This run uses the ASAP7 PDK with modified .lib files. The gates' delay, capacitance and power values were changed, so the results differ from those of the original ASAP7. The other PDK files (.lef, .gds, wire RC) are unchanged.

$ cat src/rtl/prbs_sat_counter.sv
// prbs_sat_counter: saturating up-counter with synchronous clear.
//   i_clk, i_arst - clock, asynchronous active-high reset
//   i_inc         - count up by one (holds at all-ones)
//   i_clr         - clear; clear together with inc loads 1
//   o_count       - registered count
module prbs_sat_counter #(
  parameter int W = 16
) (
  input  logic         i_clk,
  input  logic         i_arst,
  input  logic         i_inc,
  input  logic         i_clr,
  output logic [W-1:0] o_count
);

  always_ff @(posedge i_clk or posedge i_arst) begin
    if (i_arst) begin
      o_count <= '0;
    end else if (i_clr) begin
      o_count <= i_inc ? W'(1) : '0;
    end else if (i_inc && (o_count != '1)) begin
      o_count <= o_count + W'(1);
    end
  end

endmodule

$ cat config.mk
export PLATFORM = asap7
export DESIGN_NAME = prbs_sat_counter
export DESIGN_NICKNAME = d
export VERILOG_FILES = /design/src/rtl/prbs_sat_counter.sv
export SDC_FILE = /design/constraint.sdc
export NUM_CORES = 1
export LEC_CHECK = 0
export BUFFER_PORTS_ARGS = -buffer_cell BUFx2_ASAP7_75t_R
export CAP_MARGIN = 20
export CORE_MARGIN = 2
export CORE_UTILIZATION = 58
export CORNER = WC
export CTS_BUF_LIST = BUFx16f_ASAP7_75t_R
export DETAILED_ROUTE_END_ITERATION = 16
export HOLD_SLACK_MARGIN = 15.0
export PLACE_DENSITY = 0.83
export SLEW_MARGIN = 40
export SYNTH_ARGS = -nofsm -noshare
export SYNTH_HDL_FRONTEND = slang
export SYNTH_SLANG_ARGS = --single-unit
export WC_NLDM_LIB_FILES = /design/modified/asap7sc7p5t_AO_RVT_SS_nldm_211120.lib /design/modified/asap7sc7p5t_INVBUF_RVT_SS_nldm_220122.lib /design/modified/asap7sc7p5t_OA_RVT_SS_nldm_211120.lib /design/modified/asap7sc7p5t_SIMPLE_RVT_SS_nldm_211120.lib /design/modified/asap7sc7p5t_SEQ_RVT_SS_nldm_220123.lib
$ cat constraint.sdc
# times in ps, capacitances in fF
create_clock -name i_clk -period 1120 [get_ports i_clk]
set_clock_uncertainty 5 [all_clocks]
set_input_delay 56 -clock i_clk [delete_from_list [all_inputs] [get_ports i_clk]]
set_output_delay 56 -clock i_clk [all_outputs]
set_load 3 [all_outputs]
$ cat asap7_excerpts/config.mk
# Excerpt of asap7/config.mk
# The design's config.mk overrides what is set with ?=.
export DONT_USE_CELLS          = *x1p*_ASAP7* *xp*_ASAP7*
export DONT_USE_CELLS          += SDF* ICG*
export MIN_ROUTING_LAYER       ?= M2
export MIN_CLK_ROUTING_LAYER   ?= M4
export MAX_ROUTING_LAYER       ?= M7
$ cat asap7_excerpts/tech.lef
# Excerpt of asap7/lef/asap7_tech_1x_201209.lef
LAYER M1
  TYPE ROUTING ;
  DIRECTION VERTICAL ;
  PITCH 0.036 ;
  WIDTH 0.018 ;
END M1
LAYER M2
  TYPE ROUTING ;
  DIRECTION HORIZONTAL ;
  WIDTH 0.018 ;
  PITCH 0.045 0.036 ;
END M2
LAYER M3
  TYPE ROUTING ;
  DIRECTION VERTICAL ;
  PITCH 0.036 ;
  WIDTH 0.018 ;
END M3
LAYER M4
  TYPE ROUTING ;
  DIRECTION HORIZONTAL ;
  PITCH 0.048 ;
  WIDTH 0.024 ;
END M4
LAYER M5
  TYPE ROUTING ;
  DIRECTION VERTICAL ;
  PITCH 0.048 ;
  WIDTH 0.024 ;
END M5
LAYER M6
  TYPE ROUTING ;
  DIRECTION HORIZONTAL ;
  PITCH 0.064 ;
  WIDTH 0.032 ;
END M6
LAYER M7
  TYPE ROUTING ;
  DIRECTION VERTICAL ;
  PITCH 0.064 ;
  WIDTH 0.032 ;
  TYPE ROUTING ;
  DIRECTION VERTICAL ;
END M7
# Excerpt of asap7/lef/asap7sc7p5t_28_R_1x_220121a.lef
SITE asap7sc7p5t
  CLASS CORE ;
  SIZE 0.054 BY 0.270 ;
END asap7sc7p5t
$ cat asap7_excerpts/setRC.tcl
# Excerpt of asap7/setRC.tcl
# Resistance in kohm and capacitance in fF, per um of wire. Final timing uses extracted values instead.
set_layer_rc -layer M2 -resistance 4.62311E-02 -capacitance 1.84542E-01
set_layer_rc -layer M3 -resistance 3.63251E-02 -capacitance 1.53955E-01
set_layer_rc -layer M4 -resistance 2.03083E-02 -capacitance 1.89434E-01
set_layer_rc -layer M5 -resistance 1.93005E-02 -capacitance 1.71593E-01
set_layer_rc -layer M6 -resistance 1.18619E-02 -capacitance 1.76146E-01
set_layer_rc -layer M7 -resistance 1.25311E-02 -capacitance 1.47030E-01
set_wire_rc -signal -resistance 3.23151E-02 -capacitance 1.73323E-01
set_wire_rc -clock -resistance 5.13971E-02 -capacitance 1.44549E-01
$ cat asap7_excerpts/modified/cells.lib
/* modified .lib (not the original values) */
/* Excerpt of the modified library that the flow read. It holds, for a selection of cell families,
   the type with the most total area after synthesis of the first run. It also covers part of the
   worst setup path after layout of the first run. Delay tables are given for some arcs of that
   path, cut to the rows and columns near its slews and loads. Further tables are examples, with
   their first few index points only. All files have the units and conditions of the first. Other
   cells, attributes and tables are omitted. */
/* /design/modified/asap7sc7p5t_AO_RVT_SS_nldm_211120.lib (modified) */
library (asap7sc7p5t_AO_RVT_SS_nldm_211120) {
  delay_model : table_lookup;
  capacitive_load_unit (1,ff);
  leakage_power_unit : "1pW";
  time_unit : "1ps";
  voltage_unit : "1V";
  nom_voltage : 0.63;
  lu_table_template (delay_template_7x7_x1) {
    variable_1 : input_net_transition;
    variable_2 : total_output_net_capacitance;
  }
  cell (AO21x1_ASAP7_75t_R) {
    area : 0.08748;
    leakage_power () {
      value : 1723.22;
    }
    pin (Y) {
      direction : output;
      function : "(A1 * A2) + (B)";
    }
    pin (A1) {
      direction : input;
      capacitance : 0.499071;
    }
    pin (A2) {
      direction : input;
      capacitance : 0.512404;
    }
    pin (B) {
      direction : input;
      capacitance : 0.513267;
    }
  }
  cell (AOI21x1_ASAP7_75t_R) {
    area : 0.11664;
    pin (Y) {
      direction : output;
      function : "(!A1 * !B) + (!A2 * !B)";
      timing () {
        related_pin : "A2";
        timing_sense : negative_unate;
        timing_type : combinational;
        cell_rise (delay_template_7x7_x1) {
          index_1 ("20, 40, 80");
          index_2 ("0.72, 1.44");
          values ( \
            "15.0577, 18.7551", \
            "18.2737, 22.5578", \
            "22.626, 27.9671" \
          );
        }
      }
    }
    pin (A1) {
      direction : input;
      capacitance : 0.998566;
    }
    pin (A2) {
      direction : input;
      capacitance : 0.858791;
    }
    pin (B) {
      direction : input;
      capacitance : 1.03436;
    }
  }
}
/* /design/modified/asap7sc7p5t_INVBUF_RVT_SS_nldm_220122.lib (modified) */
library (asap7sc7p5t_INVBUF_RVT_SS_nldm_211120) {
  lu_table_template (delay_template_7x7_x1) {
    variable_1 : input_net_transition;
    variable_2 : total_output_net_capacitance;
  }
  power_lut_template (power_template_7x7_x1) {
    variable_1 : input_transition_time;
    variable_2 : total_output_net_capacitance;
  }
  cell (BUFx3_ASAP7_75t_R) {
    area : 0.08748;
    leakage_power () {
      value : 3932.1;
    }
    pin (Y) {
      direction : output;
      function : "A";
      timing () {
        related_pin : "A";
        timing_sense : positive_unate;
        timing_type : combinational;
        cell_rise (delay_template_7x7_x1) {
          index_1 ("5, 10");
          index_2 ("1.44, 2.88");
          values ( \
            "19.4511, 22.8486", \
            "21.0463, 24.4293" \
          );
        }
      }
    }
    pin (A) {
      direction : input;
      capacitance : 0.764019;
    }
  }
  cell (INVx1_ASAP7_75t_R) {
    area : 0.04374;
    leakage_power () {
      value : 1018.31;
    }
    pin (Y) {
      direction : output;
      function : "!A";
      timing () {
        related_pin : "A";
        timing_sense : negative_unate;
        timing_type : combinational;
        cell_rise (delay_template_7x7_x1) {
          index_1 ("5, 10");
          index_2 ("0.72, 1.44");
          values ( \
            "11.8239, 17.4017", \
            "13.9295, 19.5459" \
          );
        }
      }
      internal_power () {
        related_pin : "A";
        rise_power (power_template_7x7_x1) {
          index_1 ("5, 10");
          index_2 ("0.72, 1.44");
          values ( \
            "0.105466, 0.107094", \
            "0.102451, 0.104772" \
          );
        }
      }
    }
    pin (A) {
      direction : input;
      capacitance : 0.64243;
    }
  }
}
/* /design/modified/asap7sc7p5t_OA_RVT_SS_nldm_211120.lib (modified) */
library (asap7sc7p5t_OA_RVT_SS_nldm_211120) {
  lu_table_template (delay_template_7x7_x1) {
    variable_1 : input_net_transition;
    variable_2 : total_output_net_capacitance;
  }
  power_lut_template (power_template_7x7_x1) {
    variable_1 : input_transition_time;
    variable_2 : total_output_net_capacitance;
  }
  cell (OAI21x1_ASAP7_75t_R) {
    area : 0.11664;
    leakage_power () {
      value : 2023.76;
    }
    pin (Y) {
      direction : output;
      function : "(!A1 * !A2) + (!B)";
      timing () {
        related_pin : "A1";
        timing_sense : negative_unate;
        timing_type : combinational;
        cell_rise (delay_template_7x7_x1) {
          index_1 ("5, 10, 20");
          index_2 ("0.72, 1.44, 2.88");
          values ( \
            "11.3341, 14.8412, 21.7478", \
            "12.3922, 15.8827, 22.8389", \
            "14.6613, 18.1606, 25.1296" \
          );
        }
      }
      internal_power () {
        related_pin : "B";
        when : "(!A1 * A2)";
        rise_power (power_template_7x7_x1) {
          index_1 ("5, 10");
          index_2 ("0.72, 1.44");
          values ( \
            "0.252504, 0.255663", \
            "0.248015, 0.251168" \
          );
        }
      }
    }
    pin (A1) {
      direction : input;
      capacitance : 1.2853;
    }
    pin (A2) {
      direction : input;
      capacitance : 1.09296;
    }
    pin (B) {
      direction : input;
      capacitance : 1.45945;
    }
  }
}
/* /design/modified/asap7sc7p5t_SIMPLE_RVT_SS_nldm_211120.lib (modified) */
library (asap7sc7p5t_SIMPLE_RVT_SS_nldm_211120) {
  lu_table_template (delay_template_7x7_x1) {
    variable_1 : input_net_transition;
    variable_2 : total_output_net_capacitance;
  }
  cell (AND3x1_ASAP7_75t_R) {
    area : 0.08748;
    leakage_power () {
      value : 1809.36;
    }
    pin (Y) {
      direction : output;
      function : "(A * B * C)";
      timing () {
        related_pin : "A";
        timing_sense : positive_unate;
        timing_type : combinational;
        cell_rise (delay_template_7x7_x1) {
          index_1 ("5, 10, 20");
          index_2 ("0.72, 1.44, 2.88");
          values ( \
            "24.9195, 29.4527, 37.3172", \
            "25.8601, 30.3666, 38.2536", \
            "28.0163, 32.536, 40.4175" \
          );
        }
      }
    }
    pin (A) {
      direction : input;
      capacitance : 0.526721;
    }
    pin (B) {
      direction : input;
      capacitance : 0.490688;
    }
    pin (C) {
      direction : input;
      capacitance : 0.489929;
    }
  }
  cell (NAND2x1_ASAP7_75t_R) {
    area : 0.08748;
    leakage_power () {
      value : 846.517;
    }
    pin (Y) {
      direction : output;
      function : "(!A) + (!B)";
      timing () {
        related_pin : "A";
        timing_sense : negative_unate;
        timing_type : combinational;
        cell_rise (delay_template_7x7_x1) {
          index_1 ("5, 10");
          index_2 ("0.72, 1.44");
          values ( \
            "19.3231, 25.4502", \
            "21.4456, 27.6253" \
          );
        }
      }
    }
    pin (A) {
      direction : input;
      capacitance : 0.998891;
    }
    pin (B) {
      direction : input;
      capacitance : 0.9984;
    }
  }
  cell (NOR2x1_ASAP7_75t_R) {
    area : 0.08748;
    leakage_power () {
      value : 1014.4;
    }
    pin (Y) {
      direction : output;
      function : "(!A * !B)";
      timing () {
        related_pin : "A";
        timing_sense : negative_unate;
        timing_type : combinational;
        cell_rise (delay_template_7x7_x1) {
          index_1 ("5, 10, 20");
          index_2 ("0.72, 1.44, 2.88");
          values ( \
            "11.1558, 14.8758, 22.2348", \
            "12.4614, 16.2091, 23.5983", \
            "14.7218, 18.4974, 25.9316" \
          );
        }
      }
    }
    pin (A) {
      direction : input;
      capacitance : 0.874391;
    }
    pin (B) {
      direction : input;
      capacitance : 0.888758;
    }
  }
  cell (OR3x1_ASAP7_75t_R) {
    area : 0.08748;
    leakage_power () {
      value : 1237.79;
    }
    pin (Y) {
      direction : output;
      function : "(A) + (B) + (C)";
      timing () {
        related_pin : "B";
        timing_sense : positive_unate;
        timing_type : combinational;
        cell_fall (delay_template_7x7_x1) {
          index_1 ("10, 20, 40, 80");
          index_2 ("1.44, 2.88, 5.76");
          values ( \
            "38.7353, 45.8638, 58.1116", \
            "40.4001, 47.5326, 59.784", \
            "43.8501, 50.9522, 63.2165", \
            "49.9497, 57.3061, 69.6717" \
          );
        }
      }
      timing () {
        related_pin : "C";
        timing_sense : positive_unate;
        timing_type : combinational;
        cell_fall (delay_template_7x7_x1) {
          index_1 ("20, 40");
          index_2 ("1.44, 2.88, 5.76");
          values ( \
            "40.9305, 48.063, 60.2928", \
            "43.826, 50.9341, 63.194" \
          );
        }
      }
    }
    pin (A) {
      direction : input;
      capacitance : 0.593113;
    }
    pin (B) {
      direction : input;
      capacitance : 0.551775;
    }
    pin (C) {
      direction : input;
      capacitance : 0.552338;
    }
  }
  cell (OR4x2_ASAP7_75t_R) {
    area : 0.11664;
    pin (Y) {
      direction : output;
      function : "(A) + (B) + (C) + (D)";
      timing () {
        related_pin : "A";
        timing_sense : positive_unate;
        timing_type : combinational;
        cell_fall (delay_template_7x7_x1) {
          index_1 ("80, 160");
          index_2 ("1.44, 2.88, 5.76");
          values ( \
            "64.5619, 70.3204, 79.222", \
            "78.2738, 84.2456, 93.4523" \
          );
        }
      }
    }
    pin (A) {
      direction : input;
      capacitance : 0.596597;
    }
    pin (B) {
      direction : input;
      capacitance : 0.548389;
    }
    pin (C) {
      direction : input;
      capacitance : 0.545828;
    }
    pin (D) {
      direction : input;
      capacitance : 0.565148;
    }
  }
  cell (TIEHIx1_ASAP7_75t_R) {
    area : 0.04374;
    leakage_power () {
      value : 0.947957;
    }
    pin (H) {
      direction : output;
      function : "1";
    }
  }
  cell (XNOR2x1_ASAP7_75t_R) {
    area : 0.17496;
    leakage_power () {
      value : 2293.3;
    }
    pin (Y) {
      direction : output;
      function : "(A * B) + (!A * !B)";
      timing () {
        related_pin : "A";
        timing_sense : positive_unate;
        timing_type : combinational;
        when : "B";
        cell_rise (delay_template_7x7_x1) {
          index_1 ("5, 10");
          index_2 ("0.72, 1.44");
          values ( \
            "34.5483, 38.7111", \
            "36.3045, 40.3707" \
          );
        }
      }
    }
    pin (A) {
      direction : input;
      capacitance : 1.83889;
    }
    pin (B) {
      direction : input;
      capacitance : 1.85053;
    }
  }
}
/* /design/modified/asap7sc7p5t_SEQ_RVT_SS_nldm_220123.lib (modified) */
library (asap7sc7p5t_SEQ_RVT_SS_nldm_220123) {
  lu_table_template (delay_template_7x7) {
    variable_1 : input_net_transition;
    variable_2 : total_output_net_capacitance;
  }
  power_lut_template (passive_power_template_7x1) {
    variable_1 : input_transition_time;
  }
  cell (DFFASRHQNx1_ASAP7_75t_R) {
    area : 0.37908;
    leakage_power () {
      value : 3203.51;
    }
    pin (QN) {
      direction : output;
      function : "IQN";
      timing () {
        related_pin : "CLK";
        timing_sense : non_unate;
        timing_type : rising_edge;
        cell_fall (delay_template_7x7) {
          index_1 ("5, 10, 20");
          index_2 ("2.88, 5.76");
          values ( \
            "121.556, 145.599", \
            "123.727, 147.755", \
            "128.037, 152.074" \
          );
        }
      }
    }
    pin (CLK) {
      direction : input;
      capacitance : 0.581536;
      internal_power () {
        when : "(!D * !RESETN * !SETN * !QN)";
        rise_power (passive_power_template_7x1) {
          index_1 ("5, 10");
          values ( \
            "0.131606, 0.130632" \
          );
        }
      }
    }
    pin (D) {
      direction : input;
      capacitance : 0.707267;
    }
    pin (RESETN) {
      direction : input;
      capacitance : 0.943394;
    }
    pin (SETN) {
      direction : input;
      capacitance : 1.37539;
    }
    ff (IQN,IQNN) {
      clear : "!SETN";
      clocked_on : "CLK";
      next_state : "!D";
      preset : "!RESETN";
    }
  }
}
(results with the modified .lib)
Yosys cells after proc, flatten, opt, wreduce, memory -nomap -nowiden. Cells that the tools add are included.

Memory bits (writable): 0. Bits in read-only memories: 0. Input port bits: 4. Memories: 0. Flip-flop bits (word level): 16. Bits in latches: 0. Output and inout bits: 16. Logic and storage cells: 8.

Shifts and indexed selects: 0. Equal/unequal tests: 1. $add $sub $neg: 1. Divide/modulo/power cells: 0. Bitwise gates (word level): 0. Reduce and logical (&&, ||, !) cells: 2. Order comparisons: 0. Multipliers: 0. Mux-type cells: 3.

Operators by type and width (number): 2-to-1 mux 16 bit (2); adder 16 x 1 -> 16 bit (second input constant) (1); inequality test 16 bit (second input constant) (1); nonzero test 2 bit (1); logical AND 1 bit (1); 2-to-1 mux 1 bit (1).

Longest topological paths before layout. Gate-level depths: netlist of the first run.

Word-level depth: 4. Depth in mapped cells: 6. Mapped depth without buffers: 5.

Worst setup path before layout of the first run. Ideal clock, no wire load.

Path kind: reg-to-reg. From: register o_count[0]. To: register o_count[15]. Stages on the path, launching flop included: 6. Clock period less this slack: 411.4 ps. Path buffers: 0. Slack: 708.6 ps. Arrival: 363.1 ps. Data required time: 1071.7 ps. Library setup time: 43.3 ps. Cells stage by stage: DFFASRHQNx1 -> OR4x2 -> OR3x1 -> OR3x1 -> OR3x1 -> AOI21x1.

Longest elaborated chain between the ends: 3. Elaborated cells on any way between the ends: 6. Those cells by class: 1 x add/sub; 1 x eq/ne; 2 x mux; 2 x reduce/logical.

RTL lines: from (decl) (RTL line 13) `output logic [W-1:0] o_count`; from (signal assigned) (RTL line 20) `o_count <= i_inc ? W'(1) : '0;`; from (signal assigned) (RTL line 22) `o_count <= o_count + W'(1);`; adder 16 x 1 -> 16 bit or inequality test 16 bit (tied branches) (RTL line 22, 21); 2-to-1 mux 16 bit or logical AND 1 bit (tied branches) (RTL line 21) `end else if (i_inc && (o_count != '1)) begin`; 2-to-1 mux 16 bit or nonzero test 2 bit (tied branches).

Parallel ways exist; a longest one is shown, timed or not. The select of a mux whose other input is x is not followed. A chain may end at the register's enable or synchronous reset.

Worst setup path in the final report of the first run. Same ends and word-level chain as after synthesis.

Use of the excerpt's cells after synthesis of the first run.
Instances and area: DFFASRHQNx1 (number 16, area 6.065 µm²); OAI21x1 (number 8, area 0.933 µm²); INVx1 (number 19, area 0.831 µm²); OR3x1 (number 9, area 0.787 µm²); AND3x1 (number 7, area 0.612 µm²); AO21x1 (number 4, area 0.350 µm²); NOR2x1 (number 4, area 0.350 µm²); XNOR2x1 (number 2, area 0.350 µm²); AOI21x1 (number 2, area 0.233 µm²); OR4x2 (number 1, area 0.117 µm²); BUFx3 (number 1, area 0.087 µm²); NAND2x1 (number 1, area 0.087 µm²); TIEHIx1 (number 1, area 0.044 µm²); other types (9) (number 15, area 1.604 µm²); total (number 90, area 12.451 µm²).

Cell delays on the worst setup path of the routed design of the first run. Extracted parasitics: loads include the wires, and delays are computed at the effective capacitance, not at the whole load.

Path kind: reg-to-reg. Clock arrival at the launching flip-flop: 45.1 ps.

Arc by arc: DFFASRHQNx1 (pins CLK to QN, edge in and out rise to fall, wire delay to the input 0.0 ps, input slew 12.2 ps, fanout 6, output load 5.08 fF, arc delay 142.9 ps); OR4x2 (pins A to Y, edge in and out fall to fall, wire delay to the input 0.3 ps, input slew 98.2 ps, fanout 5, output load 4.56 fF, arc delay 78.4 ps); OR3x1 (pins B to Y, edge in and out fall to fall, wire delay to the input 0.7 ps, input slew 37.6 ps, fanout 4, output load 2.81 fF, arc delay 50.1 ps); OR3x1 (pins C to Y, edge in and out fall to fall, wire delay to the input 0.2 ps, input slew 31.8 ps, fanout 3, output load 2.90 fF, arc delay 49.8 ps); OR3x1 (pins C to Y, edge in and out fall to fall, wire delay to the input 0.1 ps, input slew 33.7 ps, fanout 2, output load 1.61 fF, arc delay 43.7 ps); AOI21x1 (pins A2 to Y, edge in and out fall to rise, wire delay to the input 0.1 ps, input slew 23.7 ps, fanout 1, output load 0.96 fF, arc delay 16.9 ps).

Arrival: 428.4 ps. Data required time: 1120.8 ps. Slack: 692.5 ps.

(results with the modified .lib)
==> metrics.md, run 1 <==
| Metric | Value |
|---|---|
| Data arrival time of the worst path | 428 ps |
| Combinational group share of total power | 10.2% |
| Power dissipated by switching net loads | 0.00823 mW |
| Design internal power | between 0.015 and 0.02 mW |
| Setup tns final | 0 ps |
| Max Root-Sink Buffers | 2 |
| Library cell with the highest instance count after synthesis | INVx1 |
| Sinks on the clock net | 16 |
| Vias | between 800 and 900 |
| Clock latency on the worst-skew pair | 46 ps |
| Max-Cap Viols | 0 |
| Largest voltage drop on the vdd net | 0.882 mV |
| Hold Fails Final Rpt | 0 |
| Post-synthesis instance area | around 12 um2 |
| Static leakage | 211 nW |
| DP Cell Count | 155 |
| Number of violations reported at the end of detailed-routing iteration 0 | 32 |
| Sequential cell fraction of total power | 20.6% |
| Data required time of the critical path | approximately 1100 ps |
| Critical path startpoint category | flip-flop |
| Pin count of the biggest net entering global routing | 17 |
| Routed wire length | 228 um |
| Max FFs per register | 16 |
| R2R Path Start | o_count[0] |
| Total grt overflow | 0 |
| Measured slew at the worst slew-check pin | around 180 ps |
| Depth of the most critical reg-to-reg path | 5 |
| Starting utilization of the core area | 63.5% |
| Fmax | roughly 2300 MHz |
| Post-CTS clock slew at the launch and capture registers of the worst setup and hold paths | 12 ps |
| Portion of the clock cycle consumed by the worst path in the final layout | 38.2% |
| Number of fillers in the final layout | between 100 and 150 |
| Count of hold-fix buffers inserted at cts | 0 |
| Main synth FF type | DFFASRHQNx1 |
| Vertical die dimension | 8.63 um |
| ANT cells | 0 |
| Drt wl/cell | 1.44 um |
| Sum of net half-perimeters after detailed placement | 176 um |
| Most frequent cells after synthesis | INVx1 (19), DFFASRHQNx1 (16), OR3x1 (9) |
| Number of post-CTS setup repair buffers | 0 |
| Final cell count without fillers | 158 |
| Count of distinct cell types in the synthesized netlist | 22 |
| Cells along the critical path | OR4x2, OR3x1, OR3x1, OR3x1, AOI21x1 |
| Critical path class | flip-flop to flip-flop |
| Die width | 8.63 um |
| Area growth syn-to-layout | 30.9% |
| Number of synthesized register bits | 16 |
| Num ports | 20 |
| Layout cell share with drive strength beyond 1 | 26.2% |
| Number of vias per cell after detailed routing | 5.61 |
| Die Area | ~75 um2 |
| Final-report max-slew violation count | 0 |
| Total power | between 0.02 and 0.03 mW |
| Core region area | 19.6 um2 |
| Hold path cells | 2 |
| Setup repair after global routing missed its margin | false |
| Number of DRC violations after detailed routing | 0 |
| Proportion of netlist area held by the largest area contributor | 48.7% |
| Source of the worst hold timing path | i_clr |
| Switching share of power | 32.9% |
| Run status | finished, final reports clean |
| Family with the most delay on the worst path | simple AND/OR/NAND/NOR gates |
| Cell taking the most area after synthesis | DFFASRHQNx1 |
| Area occupied by multi-input gates | 5.35 um2 |
| Register Area | 6.07 um2 |
| First-pass GRT wire length | around 380 um |
| Type of element capturing the critical path | flip-flop |
| Terminating pin of the worst hold path | o_count[15] |
| Dominant cell type by count on the critical path | OR3x1 |
| Number of instances in the synthesized netlist | 90 |
| Worst slew margin | 44.7% |
| Cts repair resizes | 0 |
| Utilization after layout | 83.2% |
| Number of detailed-route iterations in the first pass | 2 |
| Gpl congestion | roughly 0.53 |
| Residual antenna-violating net count after detailed routing | 0 |
| FP Rows | 16 |
| Finish-stage setup viols | 0 |
| Vias in the first global route | 847 |
| Power per cell area | 1530 nW/um2 |
| H-tree level count | 1 |
| Sequential area share after synthesis | approximately 50% |
| Critical R2R Capture | o_count[15] |
| Buffers added on ports | 19 |
| Synthesized area divided by synthesized cell count | 0.138 um2 |
| Cell with the largest stage delay on the worst path | DFFASRHQNx1 |
| Layout net count | about 130 |
| Time the final worst path needs with I/O delays and setup | 428 ps |
| Largest cells by area after synthesis | DFFASRHQNx1 (49%), OAI21x1 (7.5%), INVx1 (6.7%) |
| Clock network fraction of design power | a little under 70% |
| Setup slack of the worst register-to-register path | a little under 700 ps |
| Total Routing Usage GR | 3.92% |
| Register with the highest flop count | o_count |
| Worst-path fanout max | 6 |
| Worst Hold Margin | approximately 23 ps |
| Async set or reset register ratio after synthesis | 100% |
| Clock tree root buffer cell | BUFx16f |
| Min-delay worst type | primary input to flip-flop |
| Crit path buf inv count | 0 |
| CTS tree | done |
| Largest stage delay on the critical path | 143 ps |
| Synthesis Warnings | 1 |
| Largest regs | o_count: 16 flops |
| Total clock buffers created by CTS | 3 |
-- cell families after synthesis --
group | synth area share (%)
AO/OA/AOI/OAI | 16.3
buffers and inverters | 7.96
flip-flops | 48.7
XOR/XNOR | 4.10
other | 0.351
AND/OR/NAND/NOR | 22.6
-- power by group through the flow --
stage | Clock, mW | Sequential (mW) | Combinational (mW)
3_3_place_gp | 0 | 0.00522 | 0.00251
2_1_floorplan | 0 | 0.00520 | 0.00194
3_5_place_dp | 0 | 0.00524 | 0.00254
6_report | 0.0173 | 0.00516 | 0.00254
5_1_grt | 0.0180 | 0.00518 | 0.00270
4_1_cts | 0.0173 | 0.00516 | 0.00254
-- routing by layer --
layer / wire length [um] / track usage, %
M7: 0 / 0
M2: 89 / 8.60
M6: 0 / 0
M4: 25 / 1.88
M5: 7 / 1.36
M3: 105 / 7.32
-- per-stage QoR --
stage | cell area (um2) | setup slack (ps)
floorplan | 13.1 | 709
global placement | 15.3 | 702
detailed placement | 15.3 | 696
CTS | 16.3 | 695
global route | 16.3 | 684
finish | 16.3 | 692
-- how the worst max path moves through the flow --
stage | start | endpoint | slack (ps) | cells past startpoint
floorplan | o_count[0] | o_count[15] | 709 | 5
global placement | o_count[0] | o_count[15] | 702 | 5
detailed placement | o_count[0] | o_count[15] | 696 | 5
CTS | o_count[0] | o_count[15] | 695 | 5
global route | o_count[0] | o_count[13] | 684 | 5
finish | o_count[0] | o_count[15] | 692 | 5
-- worst register-to-register path, stage by stage, from the launching register on --
cell,delay [ps]
DFFASRHQNx1,143
OR4x2,79
OR3x1,51
OR3x1,50
OR3x1,44
AOI21x1,17
-- cells in the final DEF (no fill, tap or decap) --
cell type / n
NOR2x1: 4
OR4x2: 1
OA211x2: 2
OR4x1: 4
BUFx2: 20
TIEHIx1: 16
XNOR2x2: 1
XNOR2x1: 2
AOI21x1: 2
AOI211x1: 1
AND2x2: 3
OR3x1: 9
OAI21x1: 8
OR3x2: 1
BUFx16f: 3
AO21x1: 4
NAND2x1: 1
OR2x2: 1
OA21x2: 1
DFFASRHQNx1: 16
AND3x1: 7
INVx1: 19
-- area by class of cell --
type                            instances  share of cell area, %
Clock buffer                            3                   5.90
Inverter                               19                   5.10
Multi-Input combinational cell         52                   32.8
Sequential cell                        16                   37.2
Tap cell                               32                   5.72
Tie cell                               16                   4.29
Timing Repair Buffer                   20                   8.94
Power figures use the tool's default switching activity.
==> run 2: changes to the inputs <==
- CORE_UTILIZATION: 58 -> 54
- PLACE_DENSITY: 0.83 -> 0.78
- clock period: 1120 -> 420 ps (I/O delays scaled with it)
(results with the modified .lib)
==> metrics.md, run 2 (synthesized netlist as in run 1, its figures left out) <==
| Metric | Value |
|---|---|
| Starting utilization of the core area | 57.7% (-5.8 points) |
| Most common cell after layout, fill and taps aside | BUFx2 |
| Num ports | 20 (unchanged) |
| Static leakage | 245 nW (+16%) |
| Layout cell share with drive strength beyond 1 | 35.4% (+9.2 points) |
| Gpl congestion | 0.524 (-0.83%) |
| Area occupied by multi-input gates | 5.35 um2 (unchanged) |
| Register with the highest flop count | o_count |
| Drt wl/cell | 1.38 um (-4.6%) |
| Vias in the first global route | 910 (+7.4%) |
| Max Root-Sink Buffers | 2 (unchanged) |
| H-tree level count | 1 (unchanged) |
| Max-Cap Viols | 0 (unchanged) |
| Post-CTS clock slew at the launch and capture registers of the worst setup and hold paths | 13 ps (about the same) |
| Max FFs per register | 16 (unchanged) |
| Measured slew at the worst slew-check pin | 170 ps (-7.34 ps) |
| Setup tns final | 0 ps (unchanged) |
| Depth of the most critical reg-to-reg path | 5 (unchanged) |
| Hold Fails Final Rpt | 0 (unchanged) |
| Critical R2R Capture | o_count[15] |
| Total Routing Usage GR | 4.04% (+0.12 points) |
| Core region area | 21.6 um2 (+10%) |
| Critical path launch point | o_count[2] |
| ANT cells | 0 (unchanged) |
| Stages on the worst setup path | 5 (unchanged) |
| Time the final worst path needs with I/O delays and setup | 388 ps (-39.8 ps) |
| Setup repair after global routing missed its margin | false |
| Total clock buffers created by CTS | 3 (unchanged) |
| Number of DRC violations after detailed routing | 0 (unchanged) |
| Data arrival time of the worst path | 389 ps (-39 ps) |
| FP Rows | 17 (+1) |
| Area growth syn-to-layout | 41.8% |
| Die width | 8.80 um (+1.9%) |
| Total grt overflow | 0 (unchanged) |
| Finish-stage setup viols | 0 (unchanged) |
| Cts repair resizes | 0 (unchanged) |
| First-pass GRT wire length | 410 um (+7.0%) |
| Vertical die dimension | 8.80 um (+1.9%) |
| Largest stage delay on the critical path | 109 ps (-34 ps) |
| R2R Path Start | o_count[2] |
| Data required time of the critical path | 421 ps (-700 ps) |
| Buffers added on ports | 19 (unchanged) |
| Family with the most delay on the worst path | simple AND/OR/NAND/NOR gates |
| Setup slack of the worst register-to-register path | 32 ps (-660 ps) |
| Register Area | 6.07 um2 (unchanged) |
| Min-delay worst type | primary input to async pin |
| Number of fillers in the final layout | 103 (unchanged) |
| Worst slew margin | 47.0% (+2.3 points) |
| Type of element capturing the critical path | flip-flop |
| Layout net count | 149 (+13%) |
| Total power | 0.0685 mW (+170%) |
| Residual antenna-violating net count after detailed routing | 0 (unchanged) |
| Die Area | 77.5 um2 (+3.9%) |
| Sinks on the clock net | 16 (unchanged) |
| Worst-path fanout max | 5 (-1) |
| Portion of the clock cycle consumed by the worst path in the final layout | 92.3% (+54 points) |
| Run status | finished, final reports clean |
| Largest voltage drop on the vdd net | 2.40 mV (+170%) |
| Number of detailed-route iterations in the first pass | 4 (+2) |
| Power per cell area | 3880 nW/um2 (+150%) |
| Clock tree root buffer cell | BUFx16f |
| Final-report max-slew violation count | 0 (unchanged) |
| Routed wire length | 245 um (+7.5%) |
| Crit path capture | o_count[15] |
| CTS tree | done |
| Critical path startpoint category | flip-flop |
| Dominant cell type by count on the critical path | OR3x1 |
| Pin count of the biggest net entering global routing | 17 (unchanged) |
| Largest regs | o_count: 16 flops |
| Crit path buf inv count | 0 (unchanged) |
| Critical path class | flip-flop to flip-flop |
| Cell with the largest stage delay on the worst path | DFFASRHQNx1 |
| Clock latency on the worst-skew pair | 46 ps (about the same) |
| Top library cells by usage in the layout, fill and taps aside | BUFx2 (37), INVx1 (19), DFFASRHQNx1 (16), TIEHIx1 (16), OR3x1 (9) |
| Number of vias per cell after detailed routing | 5.43 (-3.3%) |
| Sum of net half-perimeters after detailed placement | 196 um (+11%) |
| Fmax | 2580 MHz (+10%) |
| Number of violations reported at the end of detailed-routing iteration 0 | 16 (-50%) |
| Vias | 966 (+8.9%) |
| Cells along the critical path | OR4x2, OR3x1, OR3x1, OR3x1, AOI21x1 |
[run 2: stage by stage]
stage,instances,area (um2),hold WS [ps],utilization (%),worst slack (ps)
3_5_place_dp,171,16.4,35.3,76.1,36.3
2_1_floorplan,105,13.1,1.18,-,8.60
3_3_place_gp,171,16.4,35.7,76.1,42.5
6_report,178,17.7,16.3,81.9,32.3
5_1_grt,178,17.7,20.7,81.9,26.4
4_1_cts,178,17.7,16.7,81.9,33.8
[run 2: worst min path at each step]
stage / startpoint / cells past startpoint / slack [ps] / end
6_report: i_arst / 3 / 16 / o_count[8]
5_1_grt: i_arst / 3 / 21 / o_count[7]
4_1_cts: i_arst / 3 / 17 / o_count[8]
3_5_place_dp: i_clr / 2 / 35 / o_count[15]
3_3_place_gp: i_clr / 2 / 36 / o_count[15]
2_1_floorplan: i_clr / 1 / 1 / o_count[15]
[run 2: layer usage]
| metal | vias up | wire [um] | global-route usage [%] |
|---|---|---|---|
| M7 | - | 0 | 0 |
| M6 | 0 | 0 | 0 |
| M5 | 0 | 5 | 1.02 |
| M4 | 10 | 31 | 1.95 |
| M3 | 69 | 119 | 8.04 |
| M2 | 504 | 89 | 8.65 |
| M1 | 383 | - | - |
[run 2: tightest hold or removal path: cells and delay by family]
kind | cells | cell delay [ps]
buf+inv | 3 | 95
[run 2: layout make-up]
class	instances	area share [%]
Clock buffer	3	5.45
Multi-Input combinational cell	52	30.3
Sequential cell	16	34.4
Inverter	19	4.71
Clock inverter	1	0.330
Tap cell	34	5.62
Timing Repair Buffer	37	15.3
Tie cell	16	3.96
[run 2: what timing repair did]
item,in CTS,in global routing
setup buffers,0,0
endpoints found under the hold margin,3,0
hold buffers,3,0
[run 2: power breakdown]
group / switching [mW] / leakage (nW) / internal [mW]
Combinational: 0.00523 / 191 / 0.00242
Sequential: 0.000284 / 23.7 / 0.0129
Clock: 0.0176 / 30.5 / 0.0299
Total: 0.0231 / 245 / 0.0452
==> run 3: changes to the inputs <==
- CORE_UTILIZATION: 54 -> 30
- PLACE_DENSITY: 0.78 -> 0.48
- REMOVE_ABC_BUFFERS: not set -> 1
(results with the modified .lib)
==> metrics.md, run 3 (synthesized netlist as in run 1, its figures left out) <==
| Metric | Value |
|---|---|
| Layout cell share with drive strength beyond 1 | 36.3% (+0.88 points) |
| FP Rows | 23 (+6) |
| Largest regs | o_count: 16 flops |
| Min-delay worst type | primary input to async pin |
| H-tree level count | 1 (unchanged) |
| Critical path startpoint category | flip-flop |
| Max-Cap Viols | 0 (unchanged) |
| Residual antenna-violating net count after detailed routing | 0 (unchanged) |
| Portion of the clock cycle consumed by the worst path in the final layout | 91.4% (-0.94 points) |
| Total Routing Usage GR | 2.97% (-1.1 points) |
| Starting utilization of the core area | 31.5% (-26 points) |
| Setup Slack @ Placement | 36.0 ps (-0.261 ps) |
| Cts repair resizes | 0 (unchanged) |
| Dominant cell type by count on the critical path | OR3x1 |
| Cell with the largest stage delay on the worst path | DFFASRHQNx1 |
| Data arrival time of the worst path | 385 ps (-4 ps) |
| Die Area | 109 um2 (+41%) |
| Total clock buffers created by CTS | 3 (unchanged) |
| Worst slew margin | 62.1% (+15 points) |
| Number of vias per cell after detailed routing | 4.90 (-9.7%) |
| Setup repair after global routing missed its margin | false |
| Measured slew at the worst slew-check pin | 121 ps (-48.4 ps) |
| Vias in the first global route | 897 (-1.4%) |
| Vertical die dimension | 10.4 um (+19%) |
| Data required time of the critical path | 422 ps (about the same) |
| Setup tns final | 0 ps (unchanged) |
| Top library cells by usage in the layout, fill and taps aside | BUFx2 (38), INVx1 (19), DFFASRHQNx1 (16), TIEHIx1 (16), OR3x1 (9) |
| Fin area | 18.2 um2 (+2.9%) |
| Gpl congestion | 0.477 (-9.1%) |
| Sequential cell fraction of total power | 19.0% (-0.2 points) |
| Largest stage delay on the critical path | 109 ps (about the same) |
| Utilization after layout | 45.9% (-36 points) |
| Power dissipated by switching net loads | 0.0236 mW (+2.4%) |
| Design internal power | 0.0454 mW (+0.38%) |
| Run status | finished, final reports clean |
| Area growth syn-to-layout | 45.9% |
| Routed wire length | 255 um (+4.1%) |
| Num ports | 20 (unchanged) |
| Number of DRC violations after detailed routing | 0 (unchanged) |
| R2R Path Start | o_count[2] |
| Max FFs per register | 16 (unchanged) |
| Register with the highest flop count | o_count |
| Vias | 941 (-2.6%) |
| Switching share of power | 34.1% (+0.45 points) |
| Least setup slack across all paths after layout | 36.3 ps (+3.96 ps) |
| Critical path class | flip-flop to flip-flop |
| Post-CTS clock slew at the launch and capture registers of the worst setup and hold paths | 13 ps (about the same) |
| First-pass GRT wire length | 423 um (+3.2%) |
| Critical R2R Capture | o_count[15] |
| Sum of net half-perimeters after detailed placement | 207 um (+5.2%) |
| Core region area | 39.6 um2 (+84%) |
| Layout net count | 151 (+1.3%) |
| Final-report max-slew violation count | 0 (unchanged) |
| Sinks on the clock net | 16 (unchanged) |
| Clock tree root buffer cell | BUFx16f |
| Buffers added on ports | 19 (unchanged) |
| ANT cells | 0 (unchanged) |
| Most common cell after layout, fill and taps aside | BUFx2 |
| Depth of the most critical reg-to-reg path | 5 (unchanged) |
| Pin count of the biggest net entering global routing | 17 (unchanged) |
| Type of element capturing the critical path | flip-flop |
| Time the final worst path needs with I/O delays and setup | 384 ps (-3.96 ps) |
| Max Root-Sink Buffers | 2 (unchanged) |
| Worst Hold Margin | 17.3 ps (+0.943 ps) |
| Number of detailed-route iterations in the first pass | 2 (-2) |
| Largest voltage drop on the vdd net | 2.78 mV (+16%) |
| CTS tree | done |
| Static leakage | 248 nW (+1.3%) |
| Die width | 10.4 um (+19%) |
| Area of placed instances | 16.8 um2 (+2.1%) |
| Fmax | 2610 MHz (+1.0%) |
| Number of violations reported at the end of detailed-routing iteration 0 | 8 (-8) |
| Finish-stage setup viols | 0 (unchanged) |
| Clock network fraction of design power | 69.4% (about the same) |
| Drt wl/cell | 1.33 um (-3.5%) |
| Total grt overflow | 0 (unchanged) |
| Clock latency on the worst-skew pair | 46 ps (about the same) |
| Worst-path fanout max | 5 (unchanged) |
| Cells along the critical path | OR4x2, OR3x1, OR3x1, OR3x1, AOI21x1 |
| Power per cell area | 3810 nW/um2 (-1.8%) |
| Setup slack of the worst register-to-register path | 36 ps (+4 ps) |
| Number of post-CTS setup repair buffers | 0 (unchanged) |
| Combinational group share of total power | 11.6% (+0.2 points) |
| Hold Fails Final Rpt | 0 (unchanged) |
| Critical path launch point | o_count[2] |
[run 3: cell types whose count changed in the layout (fill, tap and decap cells not counted), sizes merged]
cell | before | now
BUF | 40 | 42
[run 3: worst max-delay path by stage]
stage                       end  slack [ps]  cells past startpoint
finish              o_count[15]          36                      5
global route        o_count[15]          27                      5
CTS                 o_count[15]          36                      5
detailed placement  o_count[15]          36                      5
global placement    o_count[15]          39                      5
floorplan           o_count[15]           9                      5
[run 3: stage by stage]
stage / cells / power (mW)
after floorplan: 103 / 0.0187
after global placement: 183 / 0.0209
after detailed placement: 183 / 0.0209
after CTS: 190 / 0.0697
after global routing: 192 / 0.0714
final: 192 / 0.0692
[run 3: power groups by stage]
stage	clock (mW)	sequential, mW	combinational, mW
final	0.0480	0.0132	0.00802
after global routing	0.0495	0.0132	0.00861
after CTS	0.0486	0.0132	0.00791
after detailed placement	0	0.0134	0.00755
after global placement	0	0.0134	0.00753
after floorplan	0	0.0138	0.00489
[run 3: worst max-delay path, delay by kind of cell (launching register included)]
kind	cells	cell delay, ps
AND/OR/NAND/NOR	4	214
AO/OA/AOI/OAI	1	15
flip-flops	1	109
[run 3: timing repair]
action,in CTS,in global routing
hold buffers,3,0
setup endpoints to repair,0,0
hold endpoints to repair,3,0
[run 3: final cells by class]
| cell class | instances | area [um2] |
|---|---|---|
| repair buffers | 39 | 2.86 |
| inverters | 19 | 0.831 |
| multi-input cells | 52 | 5.35 |
| fillers | 222 | 21.4 |
| flip-flops and latches | 16 | 6.07 |
| clock inverters | 1 | 0.0583 |
| tie cells | 16 | 0.700 |
| well taps | 46 | 1.34 |
| clock buffers | 3 | 0.962 |
[run 3: metal layers]
metal	global-route usage [%]	wire (um)	up-vias
M6	0	0	0
M5	0.787	5	0
M3	5.04	106	38
M4	1.49	21	8
M7	0	0	-
M2	7.25	121	508
M1	-	-	387
